**src/rtl/display_7_seg_mux_pkg.sv**
```systemverilog
// Shared constants for the multiplexed 7-segment driver: blank pattern,
// digit-count limit and the active-low hex font ([6:0] = g..a).
package display_pkg;

  localparam int         MAX_DIGITS = 16;
  localparam logic [7:0] SEG_BLANK  = 8'hFF;

  // Index 15 is listed first, so HEX_FONT[v] selects the glyph for v.
  localparam logic [15:0][6:0] HEX_FONT = {
    7'h0E, 7'h06, 7'h21, 7'h46, 7'h03, 7'h08, 7'h10, 7'h00,
    7'h78, 7'h02, 7'h12, 7'h19, 7'h30, 7'h24, 7'h79, 7'h40
  };

endpackage

```
**src/rtl/seg_font_lut.sv**
```systemverilog
// Combinational hex-nibble to active-low 7-segment glyph lookup.
module seg_font_lut
  import display_pkg::*;
(
  input  logic [3:0] value,
  output logic [6:0] seg_n
);

  assign seg_n = HEX_FONT[value];

endmodule

```
**src/rtl/display_7_seg_mux.sv**
```systemverilog
// Time-multiplexed common-anode 7-segment driver with frame snapshot,
// blanking and leading-zero suppression. Define DISPLAY_BRIGHTNESS_PWM_EN
// to add the 4-bit brightness input that gates the anode within each slot.
module display_7_seg_mux
  import display_pkg::*;
#(
  parameter int N_DIGITS = 8,
  parameter int TICK_DIV = 50000
) (
  input  logic                  CLK,
  input  logic                  RST,
  input  logic [4*N_DIGITS-1:0] digits_in,
  input  logic [N_DIGITS-1:0]   dp_in,
  input  logic [N_DIGITS-1:0]   blank_in,
  input  logic                  lzb,
`ifdef DISPLAY_BRIGHTNESS_PWM_EN
  input  logic [3:0]            brightness,
`endif
  output logic [7:0]            SEG,
  output logic [N_DIGITS-1:0]   DIGIT,
  output logic                  frame_tick
);

  localparam int SUB_DIV = TICK_DIV / 16;
  localparam int SUB_W   = (SUB_DIV > 1) ? $clog2(SUB_DIV) : 1;
  localparam int POSN_W  = (N_DIGITS > 1) ? $clog2(N_DIGITS) : 1;
  localparam logic [SUB_W-1:0]  SUB_MAX  = SUB_W'(SUB_DIV - 1);
  localparam logic [POSN_W-1:0] POSN_MAX = POSN_W'(N_DIGITS - 1);

  if (N_DIGITS < 1 || N_DIGITS > MAX_DIGITS || TICK_DIV < 16 || (TICK_DIV % 16) != 0) begin : g_bad_param
    $error("display_7_seg_mux: illegal N_DIGITS or TICK_DIV");
  end

  logic [SUB_W-1:0]      sub_pre;
  logic [3:0]            phase;
  logic [POSN_W-1:0]     posn;
  logic                  load_pending;
  logic [4*N_DIGITS-1:0] snap_digits;
  logic [N_DIGITS-1:0]   snap_dp;
  logic [N_DIGITS-1:0]   snap_blank;
  logic                  snap_lzb;
  logic                  pwm_on;

`ifdef DISPLAY_BRIGHTNESS_PWM_EN
  logic [3:0] snap_bright;
  assign pwm_on = (phase <= snap_bright);
`else
  assign pwm_on = 1'b1;
`endif

  logic sub_wrap, frame_wrap, slot_start;
  assign sub_wrap   = (sub_pre == SUB_MAX);
  assign frame_wrap = sub_wrap && (phase == 4'hF) && (posn == POSN_MAX);
  assign slot_start = (sub_pre == '0) && (phase == 4'h0);

  // A digit is suppressed while it and every digit above it are zero with
  // no decimal point; digit 0 always stays lit.
  logic [N_DIGITS-1:0] lz_sup;
  always_comb begin
    logic run;
    // NOTE: every combinational output gets a default before the loop so no
    // path leaves it unassigned (which would infer a latch).
    run    = 1'b1;
    lz_sup = '0;
    for (int k = N_DIGITS - 1; k >= 0; k--) begin
      run       = run & (snap_digits[4*k +: 4] == 4'h0) & ~snap_dp[k];
      lz_sup[k] = (k != 0) && run && snap_lzb;
    end
  end

  logic [3:0]          cur_nib;
  logic [6:0]          font_seg;
  logic                dark;
  logic [N_DIGITS-1:0] anode_sel;

  assign cur_nib   = snap_digits[{posn, 2'b00} +: 4];
  assign dark      = snap_blank[posn] | lz_sup[posn];
  assign anode_sel = N_DIGITS'(1) << posn;

  seg_font_lut u_font (
    .value (cur_nib),
    .seg_n (font_seg)
  );

  always_ff @(posedge CLK) begin
    // NOTE: sequential state uses non-blocking assignments so every register
    // samples the pre-edge values of the others.
    if (RST) begin
      sub_pre      <= '0;
      phase        <= '0;
      posn         <= '0;
      load_pending <= 1'b1;
      // NOTE: the snapshot is a handful of flops, not a memory, so it is
      // cleared with everything else.
      snap_digits  <= '0;
      snap_dp      <= '0;
      snap_blank   <= '0;
      snap_lzb     <= 1'b0;
`ifdef DISPLAY_BRIGHTNESS_PWM_EN
      snap_bright  <= '0;
`endif
      SEG          <= SEG_BLANK;
      DIGIT        <= '1;
      frame_tick   <= 1'b0;
    end else begin
      load_pending <= 1'b0;
      frame_tick   <= frame_wrap;

      if (sub_wrap) begin
        sub_pre <= '0;
        phase   <= phase + 4'd1;
        if (phase == 4'hF)
          posn <= (posn == POSN_MAX) ? '0 : posn + 1'b1;
      end else begin
        sub_pre <= sub_pre + 1'b1;
      end

      if (load_pending || frame_wrap) begin
        snap_digits <= digits_in;
        snap_dp     <= dp_in;
        snap_blank  <= blank_in;
        snap_lzb    <= lzb;
`ifdef DISPLAY_BRIGHTNESS_PWM_EN
        snap_bright <= brightness;
`endif
      end

      // First cycle of each slot keeps all anodes off to avoid ghosting.
      DIGIT <= (slot_start || dark || !pwm_on) ? '1 : ~anode_sel;
      SEG   <= (load_pending || dark) ? SEG_BLANK : {~snap_dp[posn], font_seg};
    end
  end

endmodule

```
**config.mk**
```make
export PLATFORM = ihp-sg13g2
export DESIGN_NAME = display_7_seg_mux
export DESIGN_NICKNAME = d
export VERILOG_FILES = /design/src/rtl/display_7_seg_mux_pkg.sv /design/src/rtl/seg_font_lut.sv /design/src/rtl/display_7_seg_mux.sv
export SDC_FILE = /design/constraint.sdc
export NUM_CORES = 1
export LEC_CHECK = 0
export BUFFER_PORTS_ARGS = -buffer_cell sg13g2_buf_2
export CORE_MARGIN = 25
export CORE_UTILIZATION = 30
export DETAILED_ROUTE_END_ITERATION = 8
export GPL_TIMING_DRIVEN = 0
export PLACE_DENSITY = 0.5
export RECOVER_POWER = 50
export SLEW_MARGIN = 30
export SYNTH_ARGS = -nofsm -noshare
export SYNTH_HDL_FRONTEND = slang
export SYNTH_HIERARCHICAL = 1
export SYNTH_SLANG_ARGS = --single-unit
```
**constraint.sdc**
```tcl
create_clock -name CLK -period 2.8 [get_ports CLK]
set_input_delay 0.84 -clock CLK [delete_from_list [all_inputs] [get_ports CLK]]
set_output_delay 0.84 -clock CLK [all_outputs]
set_load 0.02 [all_outputs]
```
Word level (Yosys, flattened, before mapping)
Memories as Yosys holds them, arrays and structs flattened. A register that Yosys moved wholly into a read port is not among the register bits.
Index checks and enable logic that the tools add are counted.
Word-level totals
  flip-flop bits (word level): 86
  bits in read-only memories: 112
  bits of input ports: 51
  output and inout port bits: 17
  word-level logic and storage cells: 80
  memories kept: 1
Operators by class
  add/subtract/negate cells: 3
  magnitude comparators: 2
  equal/unequal tests: 3
  shift operators: 2
  muxes and demuxes: 9
  bitwise operators: 23
  reductions and logical operators: 26
Memory list
  (no name shown): depth 16, bits a word 7, rd ports 1, clocked after memory_dff 1, wr ports 0, RTL line seg_font_lut.sv:9  | assign seg_n = HEX_FONT[value];
Operators with widths (count)
  4-bit zero test: 8
  32-bit by 6-bit variable part select with 4-bit output: 1
  1-bit AND: 13
  12-bit by 1-bit adder with 12-bit output (second input constant): 1
  12-bit equality test (second input constant): 1
  12-bit zero test: 1
  1-bit logical AND: 10
  1-bit binary-select mux with 3-bit select: 3
  1-bit NOT: 8
  8-bit NOT: 1
  1-bit by 3-bit << shifter with 8-bit output (first input constant): 1
  7-bit two-way mux: 1
  2-bit OR reduction: 3
  4-bit by 5-bit less-than comparator with 1-bit output (second input constant): 1
  4-bit by 1-bit adder with 4-bit output (second input constant): 1
  4-bit equality test (second input constant): 1
  3-bit by 4-bit less-than comparator with 1-bit output (second input constant): 1
  1-bit two-way mux: 4
  3-bit by 1-bit adder with 3-bit output (second input constant): 1
  3-bit equality test (second input constant): 1
  1-bit logical OR: 3
  3-bit two-way mux: 1
  2-bit AND reduction: 1
  1-bit bitwise OR: 1

Depth between registers and ports, before layout
Gate-level depths: netlist of the first run.
  depth in word-level cells: 20
  mapped depth: 10
  mapped depth without buffers: 7

Modules after synthesis
The synthesis of the first run kept the hierarchy.
Modules (own cells, without submodules)
  display_7_seg_mux: instances 1, cells an instance 414, area an instance 8172.0 um^2, sequential area each 4213.0 um^2
  seg_font_lut: instances 1, cells an instance 34, area an instance 399.1 um^2, sequential area each 0.0 um^2

Least setup slack after synthesis of the first run
No wires, ideal clock.
  path kind: register to register
  start: reg posn[0]
  end: reg SEG[0]
  setup time: 0.117 ns
  arrival: 1.658 ns
  data required time: 2.683 ns
  slack: 1.025 ns
  stages on the path, launching flop included: 11
  buffers on the path: 3
  period minus slack after synthesis: 1.775 ns
  path through: dfrbpq_1 buf_1 buf_1 mux4_1 mux2_1 buf_16 nand2b_2 mux2_1 o21ai_1 nand2b_1 a21o_1
Between the ends
  elaborated cells between the ends (all ways): 8
  those cells by class: shift (1); mux (4); bitwise (1); reduce/logical (2)
RTL lines
  start, declared: RTL line display_7_seg_mux.sv:36  | logic [POSN_W-1:0] posn;
  start signal, assigned: RTL line display_7_seg_mux.sv:113  | posn <= (posn == POSN_MAX) ? '0 : posn + 1'b1;
  32-bit by 6-bit variable part select with 4-bit output: RTL line display_7_seg_mux.sv:76  | assign cur_nib = snap_digits[{posn, 2'b00} +: 4];
  net cur_nib[3]: RTL line display_7_seg_mux.sv:71  | logic [3:0] cur_nib;
  end, declared: RTL line display_7_seg_mux.sv:19  | output logic [7:0] SEG,
The timed path passes the listed nets, and every way through them passes these cells. The select of a mux whose other input is x is not followed.
A chain may end at the register's enable or synchronous reset.

Final worst setup path of the first run
Ends and elaborated chain as after synthesis.

==> impl_summary.txt, run 1 <==
----------------------------------------------------
[Run status]
  Outcome ... complete, but fails checks
  Failing checks ... max-fanout violations

[Floorplan]
  Row count ... 44
  Die width ... about 220 um
  Initial Util ... between 30% and 40%
  Top Ports ... 68
  Overall die area ... 48000 um2
  Chip Height ... ~220 um
  Tapcells ... 0
  Standard cell core area ... 28000 um2

[Layout]
  Post-route design area ... 10700 um2
  Total inserted antenna cells ... 0
  Share of post-route cells with drive strength above 1 ... 11.5%
  Post-layout net count ... 698
  Area added between synthesis and finish ... 25.3%

[Clock network]
  CTS tree ... done
  # resized after CTS ... 0
  Number of clock buffers inserted by TritonCTS ... 17
  Number of H-tree branching levels ... 4
  Hold-fix buffer count after cts ... 0
  Clock transition at the register clock pins on the worst setup and hold paths after CTS ... 0.03 ns
  Skew-Pair Late Insertion Delay ... 0.30 ns
  Post-CTS setup-driven buffer insertion count ... 0
  Clock root buffer ... sg13g2_buf_8
  Max Root-Sink Buffers ... 2
  CTS sink cnt ... 86

[Critical path]
  Ordered cell list for the critical path ... buf_1 > buf_1 > buf_1 > buf_1 > mux4_1 > mux2_1 > buf_16 > buf_1 > nand2b_2 > mux2_1 > o21ai_1 > nand2b_1 > a21o_1
  Top cell family by delay on the critical path ... buffers and inverters
  Largest stage delay, worst path ... approximately 0.33 ns
  Crit path launch type ... flop
  Slowest cell on the critical path ... sg13g2_buf_1
  Library cell appearing most often on the critical path ... sg13g2_buf_1
  Largest driver fanout on the critical path ... 8
  Crit. End Element ... flop
  Data arrival at the endpoint of the critical path ... 2.63 ns
  Critical Setup Path Class ... flop to flop
  Required time of the critical path ... 2.98 ns
  Buffer and inverter count on the worst path ... 6

[Route]
  Number of search-and-repair iterations in the first detailed-routing pass ... 4
  Post-Route WL ... 17700 um
  Total vias in the final route ... 3496
  Via density per instance ... 5.34
  Post-detailed-route count of antenna-violating nets ... 0
  Initial drt markers ... approximately 170
  Avg WL per Cell ... 27.0 um
  Post-detailed-route DRC marker count ... 0

[Logic synthesis]
  Average footprint of a synthesized cell ... 19.1 um2
  Sequential fraction of the synthesis area ... just under 50%
  Synth Warn # ... 4
  Most used DFF post-synth ... sg13g2_dfrbpq_1
  Synth unique cells ... 35
  Flop and latch count out of synthesis ... 86
  Synthesized instance count ... 448
  Synth Cell Area ... 8570 um2

[Timing]
  Final Skew ... 0.00341 ns
  Max frequency ... 0.409 GHz
  Total setup violations reported at the end of the flow ... 0
  Fin Setup TNS ... 0 ns
  Count of endpoints failing hold in the final timing report ... 0
  Setup repair after global routing missed its margin ... false
  Pins over their fanout limit ... 1
  Post-route minimum period ... 2.45 ns
  Transition time of the tightest slew-check pin ... 0.503 ns
  Period utilization ... 87.4%
  Max Slew Vio Count ... 0
  Worst relative slew slack ... 79.9%

[Place]
  HPWL after DPL ... between 10000 and 15000 um
  Number of buffers added on ports ... 67
  Placed cell area ... ~10000 um2
  RePlAce Congestion ... slightly above 0.5

[Pwr]
  Total power after layout ... 3.22 mW
  Maximum VDD drop ... 5720 uV
  Leakage ... 1130 nW
  Power per unit of standard cell area ... 300 nW/um2

[Run]
  # Max-Cap Violations ... 0

[Global route]
  Wire length of the first global-routing pass ... approximately 27000 um
  Remaining global-route overflow ... 0
  Tot GR Track Use ... 5.11%
  Vias in the first global route ... 3837
  Number of antenna violations at the first check in global routing ... 0
  Maximum number of pins on one net before global-route repair ... 17

[Hold path]
  Worst min-delay path category ... flop to flop

----------------------------------------------------
[stage by stage]
stage | setup WS [ns] | util, % | cells | hold slack (ns)
after floorplan | 1.03 | - | 533 | 0.307
after global placement | 0.706 | 35.0 | 600 | 0.325
after detailed placement | 0.347 | 35.7 | 628 | 0.334
after CTS | 0.323 | 38.6 | 655 | 0.341
after global routing | 0.182 | 38.3 | 655 | 0.359
final | 0.352 | 38.3 | 655 | 0.337
[cells by family (layout without fill, tap and decap cells)]
group / Yosys count / after routing / synth area share, %
AOI/OAI and AO/OA: 25 / 25 / 3.09
xor gates and xnor gates: 19 / 19 / 3.22
buffers and inverters: 38 / 160 / 4.21
DFF: 86 / 86 / 49.2
muxes: 69 / 69 / 17.6
other: 1 / 86 / 0.0847
and+or+nand+nor: 210 / 210 / 22.6
[registers in the layout, summed over array words and instances (netlist names)]
signal and cells:
snap_digits 32, sub_pre 12, DIGIT 8, SEG 8, snap_blank 8, snap_dp 8, phase 4, posn 3
frame_tick 1, load_pending 1, snap_lzb 1
[routing by layer]
metal / routed length [um] / global-route usage (%) / part of all wire (%)
Metal2: 9540 / 12.7 / 54
Metal3: 7920 / 8.21 / 45
Metal4: 222 / 0 / 1.3
Metal5: 0 / 0 / 0
[path summary, 6_finish.rpt]
path / startpoint / to / slack (ns) / depth (start not counted)
setup / recovery: posn[0] / SEG[0] / 0.35 / 13
hold / removal: sub_pre[0] / sub_pre[0] / 0.34 / 2
setup reg to reg: posn[0] / SEG[0] / 0.35 / 13
hold reg to reg: sub_pre[0] / sub_pre[0] / 0.34 / 2
[cells in the final DEF, fill, tap and decap left out, drive strengths merged, types with 5 or more instances in the layout]
| master | instances |
|---|---|
| nand2 | 14 |
| nand2b | 11 |
| nand3 | 10 |
| dfrbpq | 86 |
| mux2 | 56 |
| nor4 | 8 |
| a21oi | 6 |
| buf | 145 |
| or2 | 5 |
| nor3 | 7 |
| o21ai | 9 |
| mux4 | 13 |
| nor2 | 30 |
| xor2 | 10 |
| or4 | 7 |
| nor2b | 102 |
| a21o | 8 |
| tiehi | 86 |
| inv | 15 |
| xnor2 | 9 |
[worst register-to-register path: stages, from the launching register on]
cell and delay [ns]:
sg13g2_dfrbpq_1 0.17, sg13g2_buf_1 0.08, sg13g2_buf_1 0.28, sg13g2_buf_1 0.25
sg13g2_buf_1 0.33, sg13g2_mux4_1 0.25, sg13g2_mux2_1 0.19, sg13g2_buf_16 0.10
sg13g2_buf_1 0.13, sg13g2_nand2b_2 0.16, sg13g2_mux2_1 0.14, sg13g2_o21ai_1 0.09
sg13g2_nand2b_1 0.09, sg13g2_a21o_1 0.08
[cells in the mapped netlist (4+ instances only)]
| cell type | n | area [um2] |
|---|---|---|
| sg13g2_nor2b_1 | 102 | 925 |
| sg13g2_nand4_1 | 4 | 43.5 |
| sg13g2_nand2b_1 | 10 | 90.7 |
| sg13g2_nand3_1 | 10 | 90.7 |
| sg13g2_mux4_1 | 13 | 495 |
| sg13g2_nand2_1 | 14 | 102 |
| sg13g2_nor2_1 | 30 | 218 |
| sg13g2_xnor2_1 | 9 | 131 |
| sg13g2_a21o_1 | 8 | 102 |
| sg13g2_or2_1 | 4 | 36.3 |
| sg13g2_and2_1 | 4 | 36.3 |
| sg13g2_a21oi_1 | 5 | 45.4 |
| sg13g2_nor3_1 | 5 | 45.4 |
| sg13g2_o21ai_1 | 9 | 81.6 |
| sg13g2_buf_1 | 23 | 167 |
| sg13g2_dfrbpq_1 | 86 | 4210 |
| sg13g2_or4_1 | 7 | 102 |
| sg13g2_inv_1 | 5 | 27.2 |
| sg13g2_xor2_1 | 10 | 145 |
| sg13g2_mux2_1 | 56 | 1020 |
| sg13g2_buf_2 | 5 | 45.4 |
| sg13g2_nand3b_1 | 4 | 50.8 |
| sg13g2_nor4_1 | 8 | 87.1 |
[area by class of cell]
cell class	count	area (um2)
inverter	5	27.2
multi-input combinational	323	3970
sequential	86	4210
tie	86	624
buffer	33	321
clock inverter	10	54.4
timing repair buffer	95	780
fill	1792	17300
clock buffer	17	749
[power by group]
part           switching (mW)  internal [mW]
Sequential             0.0230           1.70
Clock                   0.392          0.865
Combinational           0.108          0.136
Note: power is estimated with default switching activity, not from simulation.
==> run 2: changes to the inputs <==
--- a/config.mk
+++ b/config.mk
@@ -5,13 +5,16 @@
 export SDC_FILE = /design/constraint.sdc
 export NUM_CORES = 1
 export LEC_CHECK = 0
+export ABC_AREA = 1
 export BUFFER_PORTS_ARGS = -buffer_cell sg13g2_buf_2
 export CORE_MARGIN = 25
 export CORE_UTILIZATION = 30
 export DETAILED_ROUTE_END_ITERATION = 8
 export GPL_TIMING_DRIVEN = 0
+export MAX_ROUTING_LAYER = Metal4
 export PLACE_DENSITY = 0.5
 export RECOVER_POWER = 50
+export SETUP_SLACK_MARGIN = 0.05
 export SLEW_MARGIN = 30
 export SYNTH_ARGS = -nofsm -noshare
 export SYNTH_HDL_FRONTEND = slang
==> run 2 against run 1 <==
  * Routed wire length rose by 24%
  * Clock power barely moved
  * Sequential cell count unchanged
  * Clock skew is 0.012 ns higher
  * Highest routed layer unchanged
  * Critical path type unchanged
  * Area after synthesis up 6.3%
  * Via count increased by 33%
  * Global-route usage up 3.1 points
  * Critical endpoint is now SEG[5]
  * Power hardly changed
  * The run still ends with max-fanout violations unresolved
  * Critical path depth is 1 higher
  * Non-clock buffer count is 11 higher
==> impl_summary.txt, run 2 <==
----------------------------------------------------
[Timing]
  Period utilization ... 72.7% (was 87.4%)
  Fin Setup TNS ... 0 ns (unchanged)
  Final Skew ... 0.0157 ns (was 0.00341 ns)
  Worst relative slew slack ... 82.9% (was 79.9%)
  Setup repair after global routing missed its margin ... false (unchanged)
  Total setup violations reported at the end of the flow ... 0 (unchanged)
  Max Slew Vio Count ... 0 (unchanged)
  Transition time of the tightest slew-check pin ... 0.429 ns (was 0.503 ns)
  Post-route minimum period ... 2.04 ns (was 2.45 ns)
  Count of endpoints failing hold in the final timing report ... 0 (unchanged)
  Pins over their fanout limit ... 1 (unchanged)
  Max frequency ... 0.491 GHz (was 0.409 GHz)

[Critical path]
  Crit. End Element ... flop (unchanged)
  Data arrival at the endpoint of the critical path ... 2.19 ns (was 2.63 ns)
  Worst flop-to-flop path endpoint ... SEG[5] (was SEG[0])
  Ordered cell list for the critical path ... buf_8 > nor2_2 > buf_1 > inv_1 > o21ai_1 > a221oi_1 > a22oi_1 > inv_4 > nor2_2 > nand2_2 > nand2_1 > a21oi_1 > inv_1 > nand4_1 (was buf_1 > buf_1 > buf_1 > buf_1 > mux4_1 > mux2_1 > buf_16 > buf_1 > nand2b_2 > mux2_1 > o21ai_1 > nand2b_1 > a21o_1)
  Crit path launch type ... flop (unchanged)
  Number of cells traversed by the worst register-to-register path ... 14 (was 13)
  Reg2Reg Setup Slack ... 0.76 ns (was 0.35 ns)
  R2R Path Start ... posn[0] (unchanged)
  Largest stage delay, worst path ... 0.35 ns (was 0.33 ns)
  Required time of the critical path ... 2.96 ns (was 2.98 ns)
  Critical Setup Path Class ... flop to flop (unchanged)
  Largest driver fanout on the critical path ... 8 (unchanged)
  Slowest cell on the critical path ... sg13g2_a22oi_1 (was sg13g2_buf_1)

[Clock network]
  # resized after CTS ... 0 (unchanged)
  Hold-fix buffer count after cts ... 0 (unchanged)
  Max Root-Sink Buffers ... 2 (unchanged)
  Clock root buffer ... sg13g2_buf_8 (unchanged)
  Skew-Pair Late Insertion Delay ... 0.31 ns (was 0.30 ns)
  Clock transition at the register clock pins on the worst setup and hold paths after CTS ... 0.03 ns (about the same)
  CTS tree ... done (unchanged)
  Number of clock buffers inserted by TritonCTS ... 17 (unchanged)
  CTS sink cnt ... 86 (unchanged)
  Post-CTS setup-driven buffer insertion count ... 0 (unchanged)
  Number of H-tree branching levels ... 4 (unchanged)

[Global route]
  Remaining global-route overflow ... 0 (unchanged)
  Wire length of the first global-routing pass ... 33300 um (was 26900 um)
  Maximum number of pins on one net before global-route repair ... 17 (unchanged)
  Tot GR Track Use ... 8.21% (was 5.11%)
  Vias in the first global route ... 4820 (was 3837)
  Number of antenna violations at the first check in global routing ... 0 (unchanged)

[Layout]
  Commonest cells after routing, fill and taps aside ... 104 x sg13g2_nor2_1, 101 x sg13g2_nand2_1, 87 x sg13g2_inv_1, 86 x sg13g2_dfrbpq_1, 86 x sg13g2_tiehi (was 102 x sg13g2_nor2b_1, 86 x sg13g2_dfrbpq_1, 86 x sg13g2_tiehi, 72 x sg13g2_buf_1, 56 x sg13g2_mux2_1)
  Most flop-heavy register ... snap_digits (unchanged)
  Filler cells ... 1958 (was 1792)
  Post-layout net count ... 895 (was 698)
  Max FFs per register ... 32 (unchanged)
  Registers with the highest flip-flop counts ... snap_digits (32), sub_pre (12) (unchanged)
  Total inserted antenna cells ... 0 (unchanged)
  Area added between synthesis and finish ... 23.7% (was 25.3%)
  Leading cell type in the layout, fill and taps excluded ... sg13g2_nor2_1 (was sg13g2_nor2b_1)
  Share of post-route cells with drive strength above 1 ... 15.3% (was 11.5%)

[Pwr]
  Leakage ... 1190 nW (was 1130 nW)
  Net switching power figure ... 0.576 mW (was 0.523 mW)
  Proportion of power drawn by flip-flops and latches ... 53.3% (was 53.4%)
  Maximum VDD drop ... 3430 uV (was 5720 uV)
  Internal power ... 2.65 mW (was 2.70 mW)
  Clock network power share ... 39.7% (was 39.0%)
  Switching part of the total ... 17.8% (was 16.2%)
  Total power after layout ... 3.23 mW (was 3.22 mW)
  Power per unit of standard cell area ... 286 nW/um2 (was 300 nW/um2)
  Part of the power in combinational logic ... 6.9% (was 7.6%)

[Logic synthesis]
  Share of the synthesized area in the top cell type ... 46.2% (was 49.2%)
  Top post-synthesis cells by count ... 104 x sg13g2_nor2_1, 100 x sg13g2_nand2_1, 86 x sg13g2_dfrbpq_1 (was 102 x sg13g2_nor2b_1, 86 x sg13g2_dfrbpq_1, 56 x sg13g2_mux2_1)
  Synth unique cells ... 30 (was 35)
  Synth Warn # ... 4 (unchanged)
  Area share of and/or/nand/nor cells after synthesis ... 31.3% (was 22.6%)
  Mux share of post-synthesis cell area ... 0% (was 17.6%)
  Xor/xnor share of the synthesized area ... 0.319% (was 3.22%)
  Area contributors post-synth ... sg13g2_dfrbpq_1 46%, sg13g2_nor2_1 8.3%, sg13g2_nand2_1 8.0% (was sg13g2_dfrbpq_1 49%, sg13g2_mux2_1 12%, sg13g2_nor2b_1 11%)
  Sequential fraction of the synthesis area ... 46.2% (was 49.2%)
  Average footprint of a synthesized cell ... 14.3 um2 (was 19.1 um2)
  Most numerous cell in the Yosys netlist ... sg13g2_nor2_1 (was sg13g2_nor2b_1)
  Fraction of the mapped netlist area in compound gates ... 10.3% (was 3.09%)
  Flop and latch count out of synthesis ... 86 (unchanged)
  Synthesized instance count ... 638 (was 448)
  Synth Cell Area ... 9110 um2 (was 8570 um2)
  Cell type with the highest aggregate area in the netlist ... sg13g2_dfrbpq_1 (unchanged)
  Combinational family with the most area after synthesis ... simple AND/OR/NAND/NOR gates (unchanged)
  Most used DFF post-synth ... sg13g2_dfrbpq_1 (unchanged)

[Floorplan]
  Top Ports ... 68 (unchanged)
  Chip Height ... 224 um (was 219 um)
  Tapcells ... 0 (unchanged)
  Initial Util ... 30.8% (was 30.6%)
  Standard cell core area ... 29600 um2 (was 28000 um2)
  Die width ... 224 um (was 219 um)
  Row count ... 45 (was 44)
  Overall die area ... 50300 um2 (was 48000 um2)

[Run status]
  Failing checks ... max-fanout violations (unchanged)
  Outcome ... complete, but fails checks (unchanged)

[Place]
  Number of buffers added on ports ... 67 (unchanged)
  HPWL after DPL ... 17800 um (was 14400 um)
  RePlAce Congestion ... 0.633 (was 0.511)

[Run]
  # Max-Cap Violations ... 0 (unchanged)

[Route]
  Initial drt markers ... 244 (was 166)
  Post-detailed-route DRC marker count ... 0 (unchanged)
  Avg WL per Cell ... 25.8 um (was 27.0 um)
  Total vias in the final route ... 4641 (was 3496)
  Post-detailed-route count of antenna-violating nets ... 0 (unchanged)
  Post-Route WL ... 22000 um (was 17700 um)
  Via density per instance ... 5.45 (was 5.34)
  Number of search-and-repair iterations in the first detailed-routing pass ... 4 (unchanged)

[Hold path]
  Hold-critical path depth ... 1 (was 2)
  Worst hold start ... sub_pre[0] (unchanged)
  Worst min-delay path category ... flop to flop (unchanged)
  Hold Crit Endpoint ... sub_pre[0] (unchanged)

----------------------------------------------------
## run 2: cell types whose count changed after synthesis, moves of 10 or more
cell	previous run	this run
sg13g2_xor2_1	10	0
sg13g2_nand3_1	10	66
sg13g2_a21oi_1	5	42
sg13g2_nor2_1	30	104
sg13g2_inv_1	5	75
sg13g2_nor3_1	5	19
sg13g2_nand4_1	4	18
sg13g2_nor2b_1	102	3
sg13g2_nand2_1	14	100
sg13g2_nand2_2	0	10
sg13g2_a21oi_2	1	20
sg13g2_nor2_2	0	10
sg13g2_mux2_1	56	0
sg13g2_mux4_1	13	0
## run 2: critical path: cells and delay by family, from the launching register on
family                 cells  cell delay [ns]
AO/OA/AOI/OAI              4             0.62
AND/OR/NAND/NOR            5             0.43
flip-flops                 1             0.18
buffers and inverters      5             0.66
## run 2: layer usage
metal | global-route usage [%] | wire (um) | up-vias
Metal1 | - | - | 2470
Metal4 | 0.471 | 1140 | 0
Metal5 | - | 0 | -
Metal2 | 14.4 | 11100 | 2040
Metal3 | 9.43 | 9680 | 131
## run 2: kinds of logic after synthesis
family | count (synthesis)
buffers and inverters | 121
xor gates and xnor gates | 2
and+or+nand+nor | 343
other | 1
DFF | 86
AOI/OAI and AO/OA | 85
## run 2: area by class of cell
type / count / area [um2] / share of cell area, %
Clock buffer: 17 / 749 / 6.65
Tie cell: 86 / 624 / 5.54
Sequential cell: 86 / 4210 / 37.4
Multi-Input combinational cell: 430 / 3810 / 33.8
Clock inverter: 10 / 54.4 / 0.483
Buffer: 37 / 495 / 4.39
Timing Repair Buffer: 102 / 829 / 7.36
Inverter: 84 / 499 / 4.43
## run 2: how the worst max path moves through the flow
stage,endpoint,slack (ns),startpoint
global placement,snap_digits[21],0.98,RST
floorplan,SEG[6],1.34,RST
CTS,SEG[5],0.84,posn[0]
detailed placement,DIGIT[2],0.79,RST
global route,SEG[5],0.51,posn[0]
finish,SEG[5],0.76,posn[0]
## run 2: stage by stage
stage | worst slack, ns | area (um2) | instances | hold WS, ns | util [%]
6_report | 0.764 | 11300 | 852 | 0.283 | 38.1
5_1_grt | 0.509 | 11300 | 852 | 0.304 | 38.1
4_1_cts | 0.840 | 11400 | 852 | 0.284 | 38.6
3_5_place_dp | 0.786 | 10600 | 825 | 0.278 | 35.8
3_3_place_gp | 0.977 | 10300 | 790 | 0.272 | 35.0
2_1_floorplan | 1.34 | 9730 | 723 | 0.258 | -
## run 2: power groups by stage
stage          Clock (mW)  Combinational (mW)  Sequential [mW]
3_3_place_gp            0               0.213             1.73
3_5_place_dp            0               0.225             1.74
2_1_floorplan           0               0.141             1.73
6_report             1.28               0.224             1.72
4_1_cts              1.31               0.226             1.72
5_1_grt              1.37               0.254             1.72
==> run 3: changes to the inputs <==
--- a/config.mk
+++ b/config.mk
@@ -5,7 +5,7 @@
 export SDC_FILE = /design/constraint.sdc
 export NUM_CORES = 1
 export LEC_CHECK = 0
-export ABC_AREA = 1
+export ABC_AREA = 0
 export BUFFER_PORTS_ARGS = -buffer_cell sg13g2_buf_2
 export CORE_MARGIN = 25
 export CORE_UTILIZATION = 30
==> constraint.sdc (replaced) <==
create_clock -name CLK -period 2 [get_ports CLK]
set_input_delay 0.6 -clock CLK [delete_from_list [all_inputs] [get_ports CLK]]
set_output_delay 0.6 -clock CLK [all_outputs]
set_load 0.02 [all_outputs]
==> run 3 against run 2 <==
  * The flow still finishes with violations (max-fanout violations)
  * Sequential power increased by 40%
  * Clock skew decreased by 0.011 ns
  * Sequential cell count unchanged
  * Routed wire length decreased by 19%
  * Register-to-register slack got worse by 0.61 ns
  * Utilization increased by 0.57 points
  * Combinational power increased by 53%
  * Fmax increased by 10%
  * Critical path type unchanged
  * Highest routed layer unchanged
==> impl_summary.txt, run 3 (synthesis gave the netlist of run 1 again) <==
----------------------------------------------------
[Timing]
  Final Skew ... 0.00509 ns (was 0.0157 ns)
  Count of endpoints failing hold in the final timing report ... 0 (unchanged)
  Pins over their fanout limit ... 1 (unchanged)
  Max frequency ... 0.543 GHz (was 0.491 GHz)
  Max Slew Vio Count ... 0 (unchanged)
  Worst relative slew slack ... 78.8% (was 82.9%)
  Total setup violations reported at the end of the flow ... 0 (unchanged)
  Period utilization ... 92.2% (was 72.7%)
  Transition time of the tightest slew-check pin ... 0.531 ns (was 0.429 ns)
  Setup repair after global routing missed its margin ... true (was false)
  Final setup slack of the worst path ... 0.157 ns (was 0.764 ns)
  Fin Setup TNS ... 0 ns (unchanged)
  Worst hold margin ... 0.338 ns (was 0.283 ns)
  Post-route minimum period ... 1.84 ns (was 2.04 ns)

[Clock network]
  Max Root-Sink Buffers ... 2 (unchanged)
  Clock root buffer ... sg13g2_buf_8 (unchanged)
  Number of clock buffers inserted by TritonCTS ... 17 (unchanged)
  CTS tree ... done (unchanged)
  Clock transition at the register clock pins on the worst setup and hold paths after CTS ... 0.03 ns (about the same)
  Number of H-tree branching levels ... 4 (unchanged)
  Skew-Pair Late Insertion Delay ... 0.30 ns (was 0.31 ns)
  CTS sink cnt ... 86 (unchanged)

[Global route]
  Wire length of the first global-routing pass ... 26900 um (was 33300 um)
  Number of antenna violations at the first check in global routing ... 0 (unchanged)
  Metal2 track demand over resource in global routing ... 12.7% (was 14.4%)
  Peak-usage layer in the global routing report ... Metal2 (unchanged)
  GR Metal4 Demand/Resource ... 0% (was 0.471%)
  Remaining global-route overflow ... 0 (unchanged)
  Tot GR Track Use ... 7.09% (was 8.21%)
  Metal3 routing resource usage after global routing ... 8.22% (was 9.43%)
  Vias in the first global route ... 3874 (was 4820)
  Maximum number of pins on one net before global-route repair ... 17 (unchanged)

[Layout]
  Final cell count without fillers ... 655 (was 852)
  Max FFs per register ... 32 (unchanged)
  Area added between synthesis and finish ... 26.6% (was 23.7%)
  Most flop-heavy register ... snap_digits (unchanged)
  Total inserted antenna cells ... 0 (unchanged)
  Leading cell type in the layout, fill and taps excluded ... sg13g2_nor2b_1 (was sg13g2_nor2_1)
  Commonest cells after routing, fill and taps aside ... 102 x sg13g2_nor2b_1, 86 x sg13g2_dfrbpq_1, 86 x sg13g2_tiehi, 59 x sg13g2_buf_1, 59 x sg13g2_buf_2 (was 104 x sg13g2_nor2_1, 101 x sg13g2_nand2_1, 87 x sg13g2_inv_1, 86 x sg13g2_dfrbpq_1, 86 x sg13g2_tiehi)
  Registers with the highest flip-flop counts ... snap_digits (32), sub_pre (12) (unchanged)
  Share of post-route cells with drive strength above 1 ... 13.9% (was 15.3%)
  Post-layout net count ... 698 (was 895)

[Critical path]
  Crit. End Element ... flop (unchanged)
  Ordered cell list for the critical path ... buf_1 > buf_8 > buf_4 > buf_8 > mux4_1 > mux2_1 > buf_16 > buf_2 > nand2b_2 > mux2_1 > o21ai_1 > nand2b_1 > a21o_1 (was buf_8 > nor2_2 > buf_1 > inv_1 > o21ai_1 > a221oi_1 > a22oi_1 > inv_4 > nor2_2 > nand2_2 > nand2_1 > a21oi_1 > inv_1 > nand4_1)
  Critical Setup Path Class ... flop to flop (unchanged)
  Startpoint of the most critical setup path ... posn[0] (unchanged)
  Instance count on the critical path ... 13 (was 14)
  Top cell family by delay on the critical path ... buffers and inverters (unchanged)
  Largest stage delay, worst path ... 0.18 ns (was 0.35 ns)
  Crit path launch type ... flop (unchanged)
  Required time of the critical path ... 2.18 ns (was 2.96 ns)
  Number of cells traversed by the worst register-to-register path ... 13 (was 14)
  Slowest cell on the critical path ... sg13g2_mux4_1 (was sg13g2_a22oi_1)
  Largest driver fanout on the critical path ... 8 (unchanged)
  R2R Path Start ... posn[0] (unchanged)
  Data arrival at the endpoint of the critical path ... 2.02 ns (was 2.19 ns)
  Buffer and inverter count on the worst path ... 6 (was 5)

[Floorplan]
  Top Ports ... 68 (unchanged)
  Standard cell core area ... 28000 um2 (was 29600 um2)
  Chip Height ... 219 um (was 224 um)
  Die width ... 219 um (was 224 um)
  Tapcells ... 0 (unchanged)
  Row count ... 44 (was 45)
  Initial Util ... 30.6% (was 30.8%)
  Overall die area ... 48000 um2 (was 50300 um2)

[Route]
  Post-detailed-route count of antenna-violating nets ... 0 (unchanged)
  Post-Route WL ... 17700 um (was 22000 um)
  Number of search-and-repair iterations in the first detailed-routing pass ... 4 (unchanged)
  Post-detailed-route DRC marker count ... 0 (unchanged)
  Avg WL per Cell ... 27.1 um (was 25.8 um)
  Total vias in the final route ... 3446 (was 4641)
  Via density per instance ... 5.26 (was 5.45)
  Initial drt markers ... 172 (was 244)

[Pwr]
  Proportion of power drawn by flip-flops and latches ... 53.4% (was 53.3%)
  Power per unit of standard cell area ... 416 nW/um2 (was 286 nW/um2)
  Part of the power in combinational logic ... 7.6% (was 6.9%)
  Internal power ... 3.78 mW (was 2.65 mW)
  Net switching power figure ... 0.732 mW (was 0.576 mW)
  Clock network power share ... 39.0% (was 39.7%)
  Maximum VDD drop ... 8090 uV (was 3430 uV)
  Switching part of the total ... 16.2% (was 17.8%)
  Leakage ... 1130 nW (was 1190 nW)

[Run status]
  Outcome ... complete, but fails checks (unchanged)
  Failing checks ... max-fanout violations (unchanged)

[Place]
  Number of buffers added on ports ... 67 (unchanged)
  Minimum setup slack after placement ... -0.453 ns (was 0.786 ns)
  HPWL after DPL ... 14400 um (was 17800 um)
  RePlAce Congestion ... 0.632 (was 0.633)
  Number of instances in the placed design ... 628 (was 825)

[Hold path]
  Hold-critical path depth ... 2 (was 1)
  Worst min-delay path category ... flop to flop (unchanged)
  Worst hold start ... sub_pre[0] (unchanged)

[Run]
  # Max-Cap Violations ... 0 (unchanged)

----------------------------------------------------
## run 3: area by class of cell
type | count | area (um2)
timing repair buffer | 95 | 855
clock inverter | 10 | 54.4
buffer | 33 | 339
tie | 86 | 624
multi-input combinational | 323 | 3990
inverter | 5 | 27.2
clock buffer | 17 | 749
fill | 1783 | 17200
sequential | 86 | 4210
## run 3: repair_timing
item / 4_1_cts / 5_1_grt
setup buffers: 0 / 0
pin swaps: 0 / 1
hold buffers: 0 / 0
setup endpoints to repair: 15 / 15
gates resized for setup: 16 / 6
## run 3: final timing paths
| check | endpoint | slack [ns] |
|---|---|---|
| max reg2reg | SEG[0] | 0.16 |
| max | SEG[0] | 0.16 |
| min reg2reg | sub_pre[0] | 0.34 |
| min | sub_pre[0] | 0.34 |
## run 3: worst min-delay path, delay by kind of cell (launching register included)
family                 cells  cell delay [ns]
buffers and inverters      1             0.10
AND/OR/NAND/NOR            1             0.03
flip-flops                 1             0.17
## run 3: power groups by stage
stage                     clock network (mW)  registers (mW)  logic (mW)
final                                   1.76            2.41       0.343
after global routing                    1.88            2.42       0.377
after CTS                               1.81            2.41       0.348
after detailed placement                   0            2.43       0.346
after global placement                     0            2.43       0.330
after floorplan                            0            2.42       0.240
## run 3: per-stage QoR
step           power (mW)  util (%)  area, um2
5_1_grt              4.67      38.7      10800
3_5_place_dp         2.78      35.7      10000
6_report             4.52      38.7      10800
2_1_floorplan        2.66         -       9190
3_3_place_gp         2.76      35.0       9800
4_1_cts              4.57      38.8      10900
## run 3: per-layer routing
metal	vias up	routed length (um)
Metal1	1926	-
Metal2	1514	9790
Metal3	6	7910
Metal4	0	28
Metal5	-	0
